$ cat config.mk
export PLATFORM = ihp-sg13g2
export DESIGN_NAME = code_pulse_generator_flat
export DESIGN_NICKNAME = d
export VERILOG_FILES = /design/src/rtl/code_pulse_generator_if.sv /design/src/rtl/code_pulse_generator.sv /design/src/flat_wrapper.sv
export SDC_FILE = /design/constraint.sdc
export NUM_CORES = 1
export LEC_CHECK = 0
export ABC_CLOCK_PERIOD_IN_PS = 2300
export BUFFER_PORTS_ARGS = -buffer_cell sg13g2_buf_1
export CORE_MARGIN = 25
export CORE_UTILIZATION = 40
export DETAILED_ROUTE_END_ITERATION = 12
export GPL_ROUTABILITY_DRIVEN = 1
export PLACE_DENSITY = 0.67
export SLEW_MARGIN = 30
export SYNTH_ARGS = -nofsm -noshare
export SYNTH_HDL_FRONTEND = slang
export SYNTH_SLANG_ARGS = --single-unit
$ cat constraint.sdc
create_clock -name CLOCK_10M -period 2.3 [get_ports CLOCK_10M]
set_clock_uncertainty 0.05 [all_clocks]
set_input_delay 0.46 -clock CLOCK_10M [delete_from_list [all_inputs] [get_ports CLOCK_10M]]
set_output_delay 0.46 -clock CLOCK_10M [all_outputs]
set_load 0.05 [all_outputs]
$ cat src/rtl/code_pulse_generator_if.sv
// Sequencer <-> pulse generator handshake and pulse-parameter bundle.
// master = sequencer side, slave = code_pulse_generator.
interface code_pulse_generator_if #(
   parameter int CHIP_MAX = 32
);
   logic                PRE_GEN;
   logic                GEN;
   logic                RF_OUTPUT_EN;
   logic [CHIP_MAX-1:0] CODE;
   logic [15:0]         CODE_LEN;
   logic [15:0]         CODE_DURATION;
   logic [15:0]         PULSE_LEN;
   logic                SIGNAL_GEN_OVER;
   logic                TX_PREP;
   logic                TX_GATE;
   logic                PHASE_BIT;
   logic                CHIP_STB;

   modport master (
      output PRE_GEN, GEN, RF_OUTPUT_EN, CODE, CODE_LEN, CODE_DURATION, PULSE_LEN,
      input  SIGNAL_GEN_OVER, TX_PREP, TX_GATE, PHASE_BIT, CHIP_STB
   );

   modport slave (
      input  PRE_GEN, GEN, RF_OUTPUT_EN, CODE, CODE_LEN, CODE_DURATION, PULSE_LEN,
      output SIGNAL_GEN_OVER, TX_PREP, TX_GATE, PHASE_BIT, CHIP_STB
   );
endinterface

$ cat src/rtl/code_pulse_generator.sv
// Responder to the sequencer GEN / SIGNAL_GEN_OVER handshake: emits a gated,
// chip-coded transmit pulse (gate, per-chip phase bit, chip strobe).
module code_pulse_generator #(
   parameter int CHIP_MAX = 32
) (
   input logic                    CLOCK_10M,
   input logic                    RESET_N,
   code_pulse_generator_if.slave  bus
);
   localparam int SEL_W = $clog2(CHIP_MAX);

   typedef enum logic [1:0] {WAIT_LOW, IDLE, RUN, DONE} state_t;

   state_t              state;
   logic [CHIP_MAX-1:0] code_q;
   logic [5:0]          len_q;
   logic [5:0]          idx;
   logic [15:0]         dur_q;
   logic [15:0]         plen_q;
   logic [15:0]         pcnt;
   logic [15:0]         ccnt;
   logic                gate_en;

   logic [5:0]          len_in;
   logic [15:0]         dur_in;
   logic [5:0]          idx_nxt;
   logic                chip_end;
   logic                nxt_valid;

   always_comb begin
      len_in = bus.CODE_LEN[5:0];
      if (bus.CODE_LEN == 16'd0)
         len_in = 6'd1;
      else if (bus.CODE_LEN > 16'(CHIP_MAX))
         len_in = 6'(CHIP_MAX);
      dur_in    = (bus.CODE_DURATION == 16'd0) ? 16'd1 : bus.CODE_DURATION;
      idx_nxt   = idx + 6'd1;
      chip_end  = (ccnt == dur_q - 16'd1);
      nxt_valid = (idx_nxt < len_q);
   end

   always_ff @(posedge CLOCK_10M or negedge RESET_N) begin
      if (!RESET_N) begin
         state               <= WAIT_LOW;
         code_q              <= '0;
         len_q               <= '0;
         idx                 <= '0;
         dur_q               <= '0;
         plen_q              <= '0;
         pcnt                <= '0;
         ccnt                <= '0;
         gate_en             <= 1'b0;
         bus.SIGNAL_GEN_OVER <= 1'b0;
         bus.TX_PREP         <= 1'b0;
         bus.TX_GATE         <= 1'b0;
         bus.PHASE_BIT       <= 1'b0;
         bus.CHIP_STB        <= 1'b0;
      end else begin
         bus.TX_PREP <= bus.PRE_GEN & bus.RF_OUTPUT_EN;
         case (state)
            // A fresh request needs GEN low first, so a level held over reset is ignored.
            WAIT_LOW: begin
               if (!bus.GEN) state <= IDLE;
            end
            IDLE: begin
               if (bus.GEN) begin
                  code_q  <= bus.CODE;
                  len_q   <= len_in;
                  dur_q   <= dur_in;
                  plen_q  <= bus.PULSE_LEN;
                  gate_en <= bus.RF_OUTPUT_EN;
                  pcnt    <= '0;
                  ccnt    <= '0;
                  idx     <= '0;
                  if (bus.PULSE_LEN == 16'd0) begin
                     state <= DONE;
                  end else begin
                     state         <= RUN;
                     bus.TX_GATE   <= bus.RF_OUTPUT_EN;
                     bus.PHASE_BIT <= bus.CODE[0];
                     bus.CHIP_STB  <= 1'b1;
                  end
               end
            end
            RUN: begin
               if (!bus.GEN) begin
                  state         <= IDLE;
                  bus.TX_GATE   <= 1'b0;
                  bus.PHASE_BIT <= 1'b0;
                  bus.CHIP_STB  <= 1'b0;
               end else if (pcnt == plen_q - 16'd1) begin
                  state               <= DONE;
                  bus.SIGNAL_GEN_OVER <= 1'b1;
                  bus.TX_GATE         <= 1'b0;
                  bus.PHASE_BIT       <= 1'b0;
                  bus.CHIP_STB        <= 1'b0;
               end else begin
                  pcnt        <= pcnt + 16'd1;
                  bus.TX_GATE <= gate_en;
                  if (chip_end) begin
                     ccnt <= '0;
                     // idx parks at len_q so long tails cannot wrap it
                     if (idx < len_q) idx <= idx_nxt;
                     bus.PHASE_BIT <= nxt_valid ? code_q[idx_nxt[SEL_W-1:0]] : 1'b0;
                     bus.CHIP_STB  <= nxt_valid;
                  end else begin
                     ccnt         <= ccnt + 16'd1;
                     bus.CHIP_STB <= 1'b0;
                  end
               end
            end
            DONE: begin
               if (!bus.GEN) begin
                  state               <= IDLE;
                  bus.SIGNAL_GEN_OVER <= 1'b0;
               end else begin
                  bus.SIGNAL_GEN_OVER <= 1'b1;
               end
            end
            default: state <= WAIT_LOW;
         endcase
      end
   end
endmodule
$ cat src/flat_wrapper.sv
// flat-port wrapper written by rule: the top's interface ports become plain ports
module code_pulse_generator_flat 
#(
   parameter int CHIP_MAX = 32
)
  (CLOCK_10M, RESET_N, bus_PRE_GEN, bus_GEN, bus_RF_OUTPUT_EN, bus_CODE, bus_CODE_LEN, bus_CODE_DURATION, bus_PULSE_LEN, bus_SIGNAL_GEN_OVER, bus_TX_PREP, bus_TX_GATE, bus_PHASE_BIT, bus_CHIP_STB);
  code_pulse_generator_if #(.CHIP_MAX(CHIP_MAX)) bus_i ();
  input logic CLOCK_10M;
  input logic RESET_N;
  input wire logic [$bits(bus_i.PRE_GEN)-1:0] bus_PRE_GEN;
  input wire logic [$bits(bus_i.GEN)-1:0] bus_GEN;
  input wire logic [$bits(bus_i.RF_OUTPUT_EN)-1:0] bus_RF_OUTPUT_EN;
  input wire logic [$bits(bus_i.CODE)-1:0] bus_CODE;
  input wire logic [$bits(bus_i.CODE_LEN)-1:0] bus_CODE_LEN;
  input wire logic [$bits(bus_i.CODE_DURATION)-1:0] bus_CODE_DURATION;
  input wire logic [$bits(bus_i.PULSE_LEN)-1:0] bus_PULSE_LEN;
  output wire logic [$bits(bus_i.SIGNAL_GEN_OVER)-1:0] bus_SIGNAL_GEN_OVER;
  output wire logic [$bits(bus_i.TX_PREP)-1:0] bus_TX_PREP;
  output wire logic [$bits(bus_i.TX_GATE)-1:0] bus_TX_GATE;
  output wire logic [$bits(bus_i.PHASE_BIT)-1:0] bus_PHASE_BIT;
  output wire logic [$bits(bus_i.CHIP_STB)-1:0] bus_CHIP_STB;
  assign bus_i.PRE_GEN = bus_PRE_GEN;
  assign bus_i.GEN = bus_GEN;
  assign bus_i.RF_OUTPUT_EN = bus_RF_OUTPUT_EN;
  assign bus_i.CODE = bus_CODE;
  assign bus_i.CODE_LEN = bus_CODE_LEN;
  assign bus_i.CODE_DURATION = bus_CODE_DURATION;
  assign bus_i.PULSE_LEN = bus_PULSE_LEN;
  assign bus_SIGNAL_GEN_OVER = bus_i.SIGNAL_GEN_OVER;
  assign bus_TX_PREP = bus_i.TX_PREP;
  assign bus_TX_GATE = bus_i.TX_GATE;
  assign bus_PHASE_BIT = bus_i.PHASE_BIT;
  assign bus_CHIP_STB = bus_i.CHIP_STB;
  code_pulse_generator #(.CHIP_MAX(CHIP_MAX)) u_core (.CLOCK_10M(CLOCK_10M), .RESET_N(RESET_N), .bus(bus_i));
endmodule
# Word-level counts from Yosys, hierarchy flattened
# Index checks and enable logic that the tools add are counted.
# op_classes
n_addsub	5
n_bitwise	1
reduce_logical	14
mux	47
order_cmp	4
n_eq_ne	15
# ops
op	count
16-bit two-way mux	7
16-bit case mux with 2 select lines	2
16-bit zero test	3
6-bit two-way mux	7
16-bit by 1-bit adder with 16-bit output (second input constant)	2
16-bit == test	2
16-bit by 1-bit subtractor with 16-bit output (second input constant)	2
1-bit two-way mux	20
16-bit by 6-bit > comparator with 1-bit output (second input constant)	1
6-bit less-than comparator	2
6-bit case mux with 2 select lines	1
2-bit != test (second input constant)	5
3-bit AND reduction	3
2-bit two-way mux	4
1-bit case mux with 2 select lines	4
4-bit AND reduction	2
6-bit by 1-bit adder with 6-bit output (second input constant)	1
5-bit by 6-bit less-than comparator with 1-bit output (second input constant)	1
2-bit by 1-bit != test with 1-bit output (second input constant)	3
2-bit case mux with 3 select lines	1
6-bit AND reduction	1
1-bit binary-select mux with 5-bit select	1
2-bit == test (second input constant)	2
4-bit by 2-bit != test with 1-bit output (second input constant)	1
other kinds (7)	8
# word_totals
out_inout_bits	5
input_bits	85
regBits	116
elab_cells	100

# Logic depth before layout (Yosys ltp)
# Gate-level depths: netlist of run 1.
# logic_depth
ltp_word	8
mapped_depth	14
mapped_depth_nobuf	9

# Least setup slack after synthesis of run 1
# Ideal clock, no wire load.
# synth_timing
kind	reg-to-reg
startpoint	reg u_core.dur_q[1]
endpoint	reg u_core.ccnt[7]
slack_ps	504
t_arrival_ps	1628
t_required_ps	2131
path_buffers	5
path_stages_with_launch	15
setup_ps	119
synth_period_minus_slack_ps	1796
path_cell_list	dfrbpq_1 > buf_8 > nor4_2 > and2_1 > buf_2 > xnor2_1 > nand3_1 > a221oi_1 > and4_1 > buf_8 > or2_1 > buf_8 > buf_16 > o21ai_1 > a21o_1
# synth_via
elab_chain_len	6
# synth_lines
item	line	rtl
start, declared	code_pulse_generator.sv:18	logic [15:0] dur_q;
start signal, assigned	code_pulse_generator.sv:69	dur_q <= dur_in;
16-bit by 1-bit subtractor with 16-bit output	code_pulse_generator.sv:38	chip_end = (ccnt == dur_q - 16'd1);
16-bit == test	code_pulse_generator.sv:38	
16-bit two-way mux	code_pulse_generator.sv:100	if (chip_end) begin
16-bit two-way mux	code_pulse_generator.sv:91	end else if (pcnt == plen_q - 16'd1) begin
16-bit two-way mux	code_pulse_generator.sv:86	if (!bus.GEN) begin
16-bit case mux with 2 select lines	code_pulse_generator.sv:60	case (state)
end signal, assigned	code_pulse_generator.sv:107	ccnt <= ccnt + 16'd1;
end, declared	code_pulse_generator.sv:21	logic [15:0] ccnt;
# Every way passes these cells. The select of a mux whose other input is x is not followed.
# A chain may end at the register's enable or synchronous reset.

# Final worst setup path of run 1
# layout_timing
startpoint	reg u_core.dur_q[5]
endpoint	reg u_core.ccnt[4]
# Same word-level chain as after synthesis.

==> impl_results.md, run 1 <==
* Starting density of the core at 41.2%
* Final-report setup violation count at 0
* TritonCTS clock tree: built
* Worst-margin pin slew at 0.349 ns
* Clock root cell: buf_8
* Site Rows at 46
* Per-cell via count in the routed design at 6.33
* TNS Setup at 0 ns
* Primary FF master, synth: dfrbpq_1
* Leading area contributor after synthesis: dfrbpq_1
* Overall routing resource usage at 6.17%
* Final period demand of the worst path at 2.08 ns
* Iteration-0 DRC count of the detailed router at 333
* Die H at 228 µm
* Startpoint kind of the worst setup timing path: flip-flop
* Power spent charging and discharging nets at 1.49 mW
* Number of antenna violations at the first check in global routing at 0
* Worst path cell trace: nor4_1, nand3_1, xor2_1, mux2_1, a21oi_2, and4_1, or2_1, buf_1, o21ai_1, mux2_1
* Class of the tightest hold or removal check: primary input to flip-flop
* Tightest hold margin at 0.229 ns
* Critical path peak fanout at 8
* Worst-path cell with the longest stage delay: nor4_1
* Post-CTS Hold Buffers at 0
* Final number of hold-violating endpoints at 0
* Yosys top cell area share at 44.7%
* Worst path most repeated cell: mux2_1
* Max-fanout violation count at 1
* Max-slew violation count at 0
* Routed WL at 23.8 mm
* Pre-CTS setup slack at 0.238 ns
* Kind of end point of the critical path: flip-flop
* Top cells by count, synth: 116 x dfrbpq_1, 85 x o21ai_1, 75 x mux2_1, 41 x buf_1, 37 x nand2_1
* Total internal power at 5.79 mW
* Fin crit share at 90.3%
* Final setup slack of the worst path at 0.223 ns
* Well tap count at 0
* Number of global-route vias before repair at 5883
* Clk slew on worst S/H paths at 0.03 ns
* Routed len/inst at 26.5 µm
* Highest achievable clock rate at 481 MHz
* Maximum number of pins on one net before global-route repair at 17
* Largest incremental delay on the critical path at 0.29 ns
* Number of H-tree levels at 5
* Switching Fraction at 20.4%
* Die X at 228 µm
* Placed wire-length estimate at 18.1 mm
* Syn_nets at 837
* Max rail drop VDD at 10.6 mV
* Buffer depth of the longest clock path at 3
* Violations in the final reports: max-fanout violations
* Synthesis Warnings at 1
* RSZ-0062 raised after global routing: false
* Part of the power in the clock network at 39.7%
* CP arrival at 2.28 ns
* Later-pin clock latency in the skew report at 0.37 ns
* Post-Syn Area at 12700 µm²
* P&R area growth vs syn at 15.5%
* Leakage dissipation at 1110 nW
* Most area-consuming cells after synthesis: dfrbpq_1 45%, mux2_1 11%, o21ai_1 6.1%, buf_1 2.3%, nand2b_1 2.3%
* Library cell with the highest instance count after synthesis: dfrbpq_1
* Library cells used by synthesis at 38
* Synthesized area per cell at 16.9 µm²
* Part of the total power dissipated in sequential elements at 47.6%
* Data required time of the worst path at 2.50 ns
* Resize count post-CTS at 0
* Total iterations of the first detailed-routing run at 4
* Result of the run: finished with violations
* TritonCTS buffer count at 49
* Antenna cell count at 0
* Number of nets in the finished design at 972
* CP Class: flip-flop to flip-flop
* Gr ovfl total at 0
* Routability Congestion at 0.500
* Count of input and output buffers at 89
* Post-CTS Setup Inserts at 0
* Register area share after synthesis at 44.7%
* Antenna-violating nets left at 0
* Wire length of the first global-routing pass at 37.4 mm
* Post-route DRC at 0
* Power per unit of standard cell area at 495 nW/µm²
* Combinational share of power at 12.7%
* Count of max-cap constraint violations at 0
* Share of post-route cells with drive strength above 1 at 6.80%
* Core Region at 30900 µm²
* Number of filler instances in the final layout at 1779
* Max_slew headroom at 86.1%
* Boundary pin count at 90
* FF+latch count, synth at 116
* Cell count after synthesis at 752
* Overall via count from detail_route at 5674
* Clock Sink Count at 116
* Die Footprint at 52200 µm²
[final cells by class]
type	instances	area (µm²)	area share, %
multi-input combinational	539	6180	42.0
sequential	116	5680	38.6
clock buffer	49	1500	10.2
timing repair buffer	148	1090	7.42
inverter	33	180	1.22
clock inverter	12	65.3	0.444
[sequential cells by signal (all words and copies together), names as in the netlist, 2 cells and up]
register and cells:
u_core.code_q 32, u_core.ccnt 16, u_core.dur_q 16, u_core.pcnt 16, u_core.plen_q 16, u_core.idx 6, u_core.len_q 6, u_core.state 2
[kinds of logic after synthesis]
kind of cell	share of synthesized area, %
buffers and inverters	6.77
AOI/OAI and AO/OA	11.6
DFF	44.7
muxes	12.9
and+or+nand+nor	20.9
xor gates and xnor gates	3.08
[critical path, delay by kind of cell (launching register included)]
kind / cells / cell delay, ns
XOR/XNOR: 1 / 0.15
multiplexers: 2 / 0.26
flip-flops: 1 / 0.22
AND/OR/NAND/NOR: 4 / 0.94
buffers and inverters: 1 / 0.17
AO/OA/AOI/OAI: 2 / 0.17
[power groups by stage]
stage / clock network [mW] / registers [mW] / logic, mW
floorplan: 0 / 3.40 / 0.798
global placement: 0 / 3.49 / 0.909
detailed placement: 0 / 3.49 / 0.917
CTS: 2.92 / 3.47 / 0.926
global route: 3.03 / 3.51 / 1.02
finish: 2.89 / 3.46 / 0.923
[metrics by stage]
step | util (%) | instances | total power [mW] | instance area, µm²
finish | 47.6 | 897 | 7.28 | 14700
CTS | 47.6 | 897 | 7.31 | 14700
floorplan | - | 752 | 4.20 | 12700
detailed placement | 42.5 | 836 | 4.41 | 13100
global placement | 42.5 | 836 | 4.39 | 13100
global route | 47.6 | 897 | 7.56 | 14700
[path summary, 6_finish.rpt]
kind,startpoint,to,slack (ns),cells after the start
worst max-delay path,u_core.dur_q[5],u_core.ccnt[4],0.22,10
worst min-delay path,bus_CODE[12],u_core.code_q[12],0.23,2
worst max register to register,u_core.dur_q[5],u_core.ccnt[4],0.22,10
worst min register to register,u_core.bus.SIGNAL_GEN_OVER,u_core.bus.SIGNAL_GEN_OVER,0.24,2
max in group asynchronous,RESET_N,u_core.code_q[13],1.25,4
min in group asynchronous,RESET_N,u_core.dur_q[13],0.47,2
[cells in the final DEF (no fill, tap or decap), drive strengths merged]
| cell | instances |
|---|---|
| or3 | 5 |
| nand2b | 33 |
| a22oi | 13 |
| nand3 | 24 |
| buf | 197 |
| and4 | 11 |
| nand3b | 9 |
| and2 | 23 |
| a21oi | 31 |
| nor2 | 36 |
| nor2b | 22 |
| nand4 | 15 |
| o21ai | 85 |
| xnor2 | 14 |
| nor3 | 25 |
| or2 | 6 |
| dfrbpq | 116 |
| a221oi | 6 |
| nor4 | 22 |
| xor2 | 13 |
| inv | 45 |
| a21o | 15 |
| and3 | 6 |
| mux4 | 7 |
| or4 | 4 |
| mux2 | 76 |
| nand2 | 38 |
[routing by layer]
layer | GRT usage, % | wire, µm | vias to the layer above
Metal1 | - | - | 3041
Metal2 | 15.5 | 13100 | 2548
Metal3 | 9.77 | 10300 | 81
Metal4 | 0 | 382 | 4
Metal5 | 0 | 3 | -
Note: power is estimated with default switching activity, not from simulation.
==> inputs of run 2 (changes only) <==
--- a/config.mk
+++ b/config.mk
@@ -8,10 +8,12 @@
 export ABC_CLOCK_PERIOD_IN_PS = 2300
 export BUFFER_PORTS_ARGS = -buffer_cell sg13g2_buf_1
 export CORE_MARGIN = 25
-export CORE_UTILIZATION = 40
+export CORE_UTILIZATION = 30
 export DETAILED_ROUTE_END_ITERATION = 12
 export GPL_ROUTABILITY_DRIVEN = 1
-export PLACE_DENSITY = 0.67
+export MAX_ROUTING_LAYER = Metal4
+export PLACE_DENSITY = 0.55
+export SETUP_SLACK_MARGIN = 0.05
 export SLEW_MARGIN = 30
 export SYNTH_ARGS = -nofsm -noshare
 export SYNTH_HDL_FRONTEND = slang
==> impl_results.md, run 2 (synthesis gave the netlist of run 1 again) <==
* Count of input and output buffers at 89 (unchanged)
* Routed len/inst at 27.9 µm (+5.2%)
* Commonest cells after routing, fill and taps aside: 143 x buf_1, 116 x dfrbpq_1, 85 x o21ai_1, 75 x mux2_1, 45 x inv_1
* Clock Sink Count at 116 (unchanged)
* Post-route DRC at 0 (unchanged)
* Cell count of the worst reg-to-reg path at 10 (unchanged)
* Internal reg-to-reg setup slack at 0.24 ns (+0.02 ns)
* Post-CTS Hold Buffers at 0 (unchanged)
* Startpoint kind of the worst setup timing path: flip-flop
* Starting density of the core at 30.3% (-11 points)
* Core Region at 41900 µm² (+36%)
* FF-to-FF End: u_core.ccnt[5]
* CP Class: flip-flop to flip-flop
* Placed cell count at 840 (+0.48%)
* Site Rows at 54 (+17%)
* Die Footprint at 65500 µm² (+26%)
* Clock root cell: buf_8
* Iteration-0 DRC count of the detailed router at 279 (-16%)
* Crit Reg-Reg Startpoint: u_core.plen_q[1]
* TritonCTS buffer count at 49 (unchanged)
* Die X at 256 µm (+12%)
* Share of post-route cells with drive strength above 1 at 7.44% (+0.64 points)
* Number of H-tree levels at 5 (unchanged)
* Number of nets in the finished design at 976 (+0.41%)
* CP arrival at 2.25 ns (-0.03 ns)
* Power per unit of standard cell area at 495 nW/µm² (+0.11%)
* Overall routing resource usage at 7.20% (+1.0 points)
* Final std cells w/o fill at 901 (+0.45%)
* Well tap count at 0 (unchanged)
* Boundary pin count at 90 (unchanged)
* Routed WL at 25.1 mm (+5.7%)
* Max rail drop VDD at 6.84 mV (-35%)
* Antenna-violating nets left at 0 (unchanged)
* Wire length of the first global-routing pass at 39.6 mm (+5.8%)
* Fin crit share at 89.4% (-0.91 points)
* Worst-margin pin slew at 0.391 ns (+0.0415 ns)
* Total iterations of the first detailed-routing run at 4 (unchanged)
* Data required time of the worst path at 2.50 ns (about the same)
* Class of the tightest hold or removal check: primary input to flip-flop
* Number of antenna violations at the first check in global routing at 0 (unchanged)
* Placed instance area at 13200 µm² (+0.26%)
* Max reg flops at 32 (unchanged)
* Overall via count from detail_route at 5681 (+0.12%)
* Final-report setup violation count at 0 (unchanged)
* Buffer depth of the longest clock path at 3 (unchanged)
* RSZ-0062 raised after global routing: false
* Routability Congestion at 0.678 (+36%)
* Kind of end point of the critical path: flip-flop
* Violations in the final reports: max-fanout violations
* Highest achievable clock rate at 486 MHz (+1.0%)
* Die H at 256 µm (+12%)
* Antenna cell count at 0 (unchanged)
* Count of max-cap constraint violations at 0 (unchanged)
* Post-CTS Setup Inserts at 0 (unchanged)
* Resize count post-CTS at 0 (unchanged)
* P&R area growth vs syn at 15.8%
* Clk slew on worst S/H paths at 0.02 ns (about the same)
* Gr ovfl total at 0 (unchanged)
* Number of global-route vias before repair at 6067 (+3.1%)
* Max-fanout violation count at 1 (unchanged)
* Startpoint of the tightest hold check path: bus_CODE[7]
* Tightest hold margin at 0.228 ns (-0.000173 ns)
* Capture endpoint of the worst hold path: u_core.code_q[7]
* Max-slew violation count at 0 (unchanged)
* Result of the run: finished with violations
* Placed wire-length estimate at 19.3 mm (+6.7%)
* Final number of hold-violating endpoints at 0 (unchanged)
* Cell count of the worst hold path at 2 (unchanged)
* Later-pin clock latency in the skew report at 0.37 ns (about the same)
* Number of filler instances in the final layout at 2705 (+52%)
* Register bank with the most flops: u_core.code_q
* Per-cell via count in the routed design at 6.31 (-0.32%)
* Final period demand of the worst path at 2.06 ns (-0.0209 ns)
* TNS Setup at 0 ns (unchanged)
* Area of all placed cells without fillers at 14700 µm² (+0.23%)
* TritonCTS clock tree: built
* Commonest non-fill, non-tap cell in the layout: buf_1
* Max_slew headroom at 84.4% (-1.7 points)
* Critical path peak fanout at 8 (unchanged)
* Maximum number of pins on one net before global-route repair at 17 (unchanged)
* Leakage dissipation at 1780 nW (+61%)
[run 2: changes by cell type in the layout (fill, tap and decap cells not counted)]
cell / delta
buf_1: -2
buf_4: -1
buf_2: +7
[run 2: report_power, final]
part / total, mW / switching (mW) / internal (mW)
Sequential: 3.46 / 0.240 / 3.23
Clock: 2.90 / 0.821 / 2.07
Combinational: 0.940 / 0.447 / 0.493
[run 2: cell type report]
type                       count  area (µm²)  area share (%)
multi-input combinational    539        6180            41.9
clock inverter                12        65.3           0.443
clock buffer                  49        1500            10.2
inverter                      33         180            1.22
timing repair buffer         152        1120            7.63
sequential                   116        5680            38.6
[run 2: metrics by stage]
stage / total power [mW] / worst slack, ns / util [%]
finish: 7.30 / 0.244 / 35.1
global route: 7.61 / 0.0584 / 35.1
CTS: 7.35 / 0.227 / 35.1
detailed placement: 4.43 / 0.257 / 31.4
global placement: 4.42 / 0.286 / 31.4
floorplan: 4.20 / 0.504 / -
[run 2: metal layers]
metal   wire length (µm)  track usage (%)
Metal5                 0                -
Metal4               430           0.0663
Metal3             11100             8.25
Metal2             13600             13.0
[run 2: worst max-delay path by stage]
stage / depth (start not counted) / to / startpoint
floorplan: 14 / u_core.ccnt[7] / u_core.dur_q[1]
CTS: 10 / u_core.ccnt[5] / u_core.dur_q[1]
detailed placement: 10 / u_core.ccnt[10] / u_core.dur_q[1]
global placement: 10 / u_core.ccnt[7] / u_core.dur_q[1]
global route: 10 / u_core.ccnt[5] / u_core.plen_q[4]
finish: 10 / u_core.ccnt[5] / u_core.plen_q[1]
[run 2: critical path, stage by stage, from the launching register on]
cell      delay, ns
dfrbpq_1       0.23
or3_1          0.22
nor4_1         0.19
a22oi_1        0.15
a221oi_1       0.16
and4_1         0.19
a21o_2         0.17
or2_1          0.17
buf_1          0.17
o21ai_1        0.11
mux2_1         0.12
==> inputs of run 3 (changes only) <==
--- a/config.mk
+++ b/config.mk
@@ -8,11 +8,11 @@
 export ABC_CLOCK_PERIOD_IN_PS = 2300
 export BUFFER_PORTS_ARGS = -buffer_cell sg13g2_buf_1
 export CORE_MARGIN = 25
-export CORE_UTILIZATION = 30
+export CORE_UTILIZATION = 50
 export DETAILED_ROUTE_END_ITERATION = 12
 export GPL_ROUTABILITY_DRIVEN = 1
 export MAX_ROUTING_LAYER = Metal4
-export PLACE_DENSITY = 0.55
+export PLACE_DENSITY = 0.79
 export SETUP_SLACK_MARGIN = 0.05
 export SLEW_MARGIN = 30
 export SYNTH_ARGS = -nofsm -noshare
==> impl_results.md, run 3 (synthesis gave the netlist of run 1 again) <==
* Combinational share of power at 12.8% (about the same)
* Violations in the final reports: max-fanout violations
* Die H at 210 µm (-18%)
* P&R area growth vs syn at 16.0%
* Post-CTS Hold Buffers at 0 (unchanged)
* Max rail drop VDD at 6.94 mV (+1.5%)
* Startpoint kind of the worst setup timing path: flip-flop
* Switching Fraction at 20.4% (-0.22 points)
* Leakage dissipation at 714 nW (-60%)
* Worst-path cell with the longest stage delay: nor4_2
* Worst path cell trace: nor4_2, nand3_1, xor2_1, mux2_1, a21oi_2, and4_1, or2_1, buf_1, o21ai_1, mux2_1
* Part of the total power dissipated in sequential elements at 47.6% (about the same)
* Final setup slack of the worst path at 0.168 ns (-0.0759 ns)
* Iteration-0 DRC count of the detailed router at 414 (+48%)
* Antenna-violating nets left at 0 (unchanged)
* Clk slew on worst S/H paths at 0.02 ns (about the same)
* Die Footprint at 43900 µm² (-33%)
* Boundary pin count at 90 (unchanged)
* Number of antenna violations at the first check in global routing at 0 (unchanged)
* TritonCTS clock tree: built
* Max_slew headroom at 85.9% (+1.5 points)
* Max-slew violation count at 0 (unchanged)
* Final-report setup violation count at 0 (unchanged)
* Pre-CTS setup slack at 0.177 ns (-0.0805 ns)
* Count of input and output buffers at 89 (unchanged)
* Worst-margin pin slew at 0.353 ns (-0.0380 ns)
* Total internal power at 5.79 mW (about the same)
* Later-pin clock latency in the skew report at 0.36 ns (about the same)
* Buffer depth of the longest clock path at 3 (unchanged)
* Antenna cell count at 0 (unchanged)
* Placed wire-length estimate at 17.6 mm (-8.8%)
* Share of post-route cells with drive strength above 1 at 7.09% (-0.35 points)
* Critical path peak fanout at 8 (unchanged)
* Fin crit share at 92.7% (+3.3 points)
* Max reg flops at 32 (unchanged)
* Part of the power in the clock network at 39.6% (about the same)
* Highest achievable clock rate at 469 MHz (-3.6%)
* TNS Setup at 0 ns (unchanged)
* Final std cells w/o fill at 903 (+0.22%)
* Core Region at 24600 µm² (-41%)
* Routed WL at 23.6 mm (-6.0%)
* Number of nets in the finished design at 978 (+0.20%)
* Count of buffer and inverter cells on the critical path at 1 (unchanged)
* Class of the tightest hold or removal check: primary input to flip-flop
* Routed len/inst at 26.2 µm (-6.2%)
* RSZ-0062 raised after global routing: false
* Wire length on Metal2 at 12.9 mm (-5.1%)
* Per-cell via count in the routed design at 6.49 (+2.9%)
* Number of global-route vias before repair at 5899 (-2.8%)
* Final period demand of the worst path at 2.13 ns (+0.0759 ns)
* CP arrival at 2.32 ns (+0.07 ns)
* Result of the run: finished with violations
* Power per unit of standard cell area at 493 nW/µm² (-0.54%)
* Clock Sink Count at 116 (unchanged)
* Maximum number of pins on one net before global-route repair at 17 (unchanged)
* Overall routing resource usage at 9.88% (+2.7 points)
* Clock root cell: buf_8
* Number of H-tree levels at 5 (unchanged)
* Die X at 210 µm (-18%)
* Site Rows at 41 (-24%)
* Starting density of the core at 51.7% (+21 points)
* Final number of hold-violating endpoints at 0 (unchanged)
* Commonest non-fill, non-tap cell in the layout: buf_1
* Routability Congestion at 0.617 (-9.0%)
* Total iterations of the first detailed-routing run at 4 (unchanged)
* Data required time of the worst path at 2.49 ns (about the same)
* Metal4 WL at 1.04 mm (+140%)
* PnR Total Power at 7.27 mW (-0.38%)
* Register bank with the most flops: u_core.code_q
* Max-fanout violation count at 1 (unchanged)
* Count of max-cap constraint violations at 0 (unchanged)
* TritonCTS buffer count at 49 (unchanged)
* Overall via count from detail_route at 5858 (+3.1%)
* CP Class: flip-flop to flip-flop
* Post-route DRC at 0 (unchanged)
* Metal3 wirelength from detailed routing at 9.66 mm (-13%)
* Cell family with most CP delay: simple AND/OR/NAND/NOR gates
* Worst path most repeated cell: mux2_1
* Largest incremental delay on the critical path at 0.30 ns (+0.07 ns)
* Well tap count at 0 (unchanged)
* Placed cell count at 837 (-0.36%)
* Number of filler instances in the final layout at 1264 (-53%)
* Commonest cells after routing, fill and taps aside: 149 x buf_1, 116 x dfrbpq_1, 85 x o21ai_1, 75 x mux2_1, 45 x inv_1
* Gr ovfl total at 0 (unchanged)
* Wire length of the first global-routing pass at 37.8 mm (-4.5%)
* Kind of end point of the critical path: flip-flop
* Power spent charging and discharging nets at 1.49 mW (-1.4%)
run 3: cell count changes in the layout (fill, tap and decap cells not counted), sizes merged:
cell	change
buf	+2
run 3: path summary, 6_finish.rpt:
path / startpoint / end / slack (ns) / cells after the start
min reg2reg: u_core.bus.SIGNAL_GEN_OVER / u_core.bus.SIGNAL_GEN_OVER / 0.23 / 2
max: u_core.dur_q[2] / u_core.ccnt[4] / 0.17 / 10
min in group asynchronous: RESET_N / u_core.code_q[2] / 0.47 / 2
max in group asynchronous: RESET_N / u_core.ccnt[5] / 1.17 / 4
max reg2reg: u_core.dur_q[2] / u_core.ccnt[4] / 0.17 / 10
min: bus_PRE_GEN / u_core.bus.TX_PREP / 0.20 / 2
run 3: what timing repair did:
item | CTS | global route
setup endpoints to repair | 0 | 19
endpoints found under the hold margin | 0 | 0
setup buffers | 0 | 5
resized for setup | 0 | 1
run 3: routing by layer:
| metal | up-vias | GRT usage [%] | part of all wire [%] |
|---|---|---|---|
| Metal3 | 177 | 10.4 | 41 |
| Metal4 | 0 | 0.137 | 4.4 |
| Metal2 | 2622 | 19.0 | 55 |
| Metal5 | - | - | 0 |
| Metal1 | 3059 | - | - |
run 3: power groups by stage:
stage	combinational (mW)	clock, mW	sequential, mW
floorplan	0.798	0	3.40
global placement	0.898	0	3.48
detailed placement	0.914	0	3.48
CTS	0.925	2.90	3.47
global route	1.02	3.01	3.51
finish	0.929	2.88	3.47
run 3: layout make-up:
type | count | area, µm² | area share [%]
sequential | 116 | 5680 | 38.5
timing repair buffer | 154 | 1140 | 7.71
multi-input combinational | 539 | 6190 | 41.9
inverter | 33 | 180 | 1.22
clock inverter | 12 | 65.3 | 0.442
clock buffer | 49 | 1500 | 10.2
run 3: stage by stage:
stage | hold slack, ns | util (%) | area (µm²)
2_1_floorplan | 0.226 | - | 12700
3_3_place_gp | 0.221 | 53.4 | 13100
3_5_place_dp | 0.228 | 53.4 | 13100
4_1_cts | 0.191 | 59.8 | 14700
5_1_grt | 0.186 | 60.0 | 14800
6_report | 0.204 | 60.0 | 14800
run 3: worst reg2reg max path: cells and delay by family (launching register included):
kind	cells	stage delay [ns]
muxes	2	0.28
xor gates and xnor gates	1	0.15
buffers and inverters	1	0.18
AOI/OAI and AO/OA	2	0.18
and+or+nand+nor	4	0.95
DFF	1	0.22
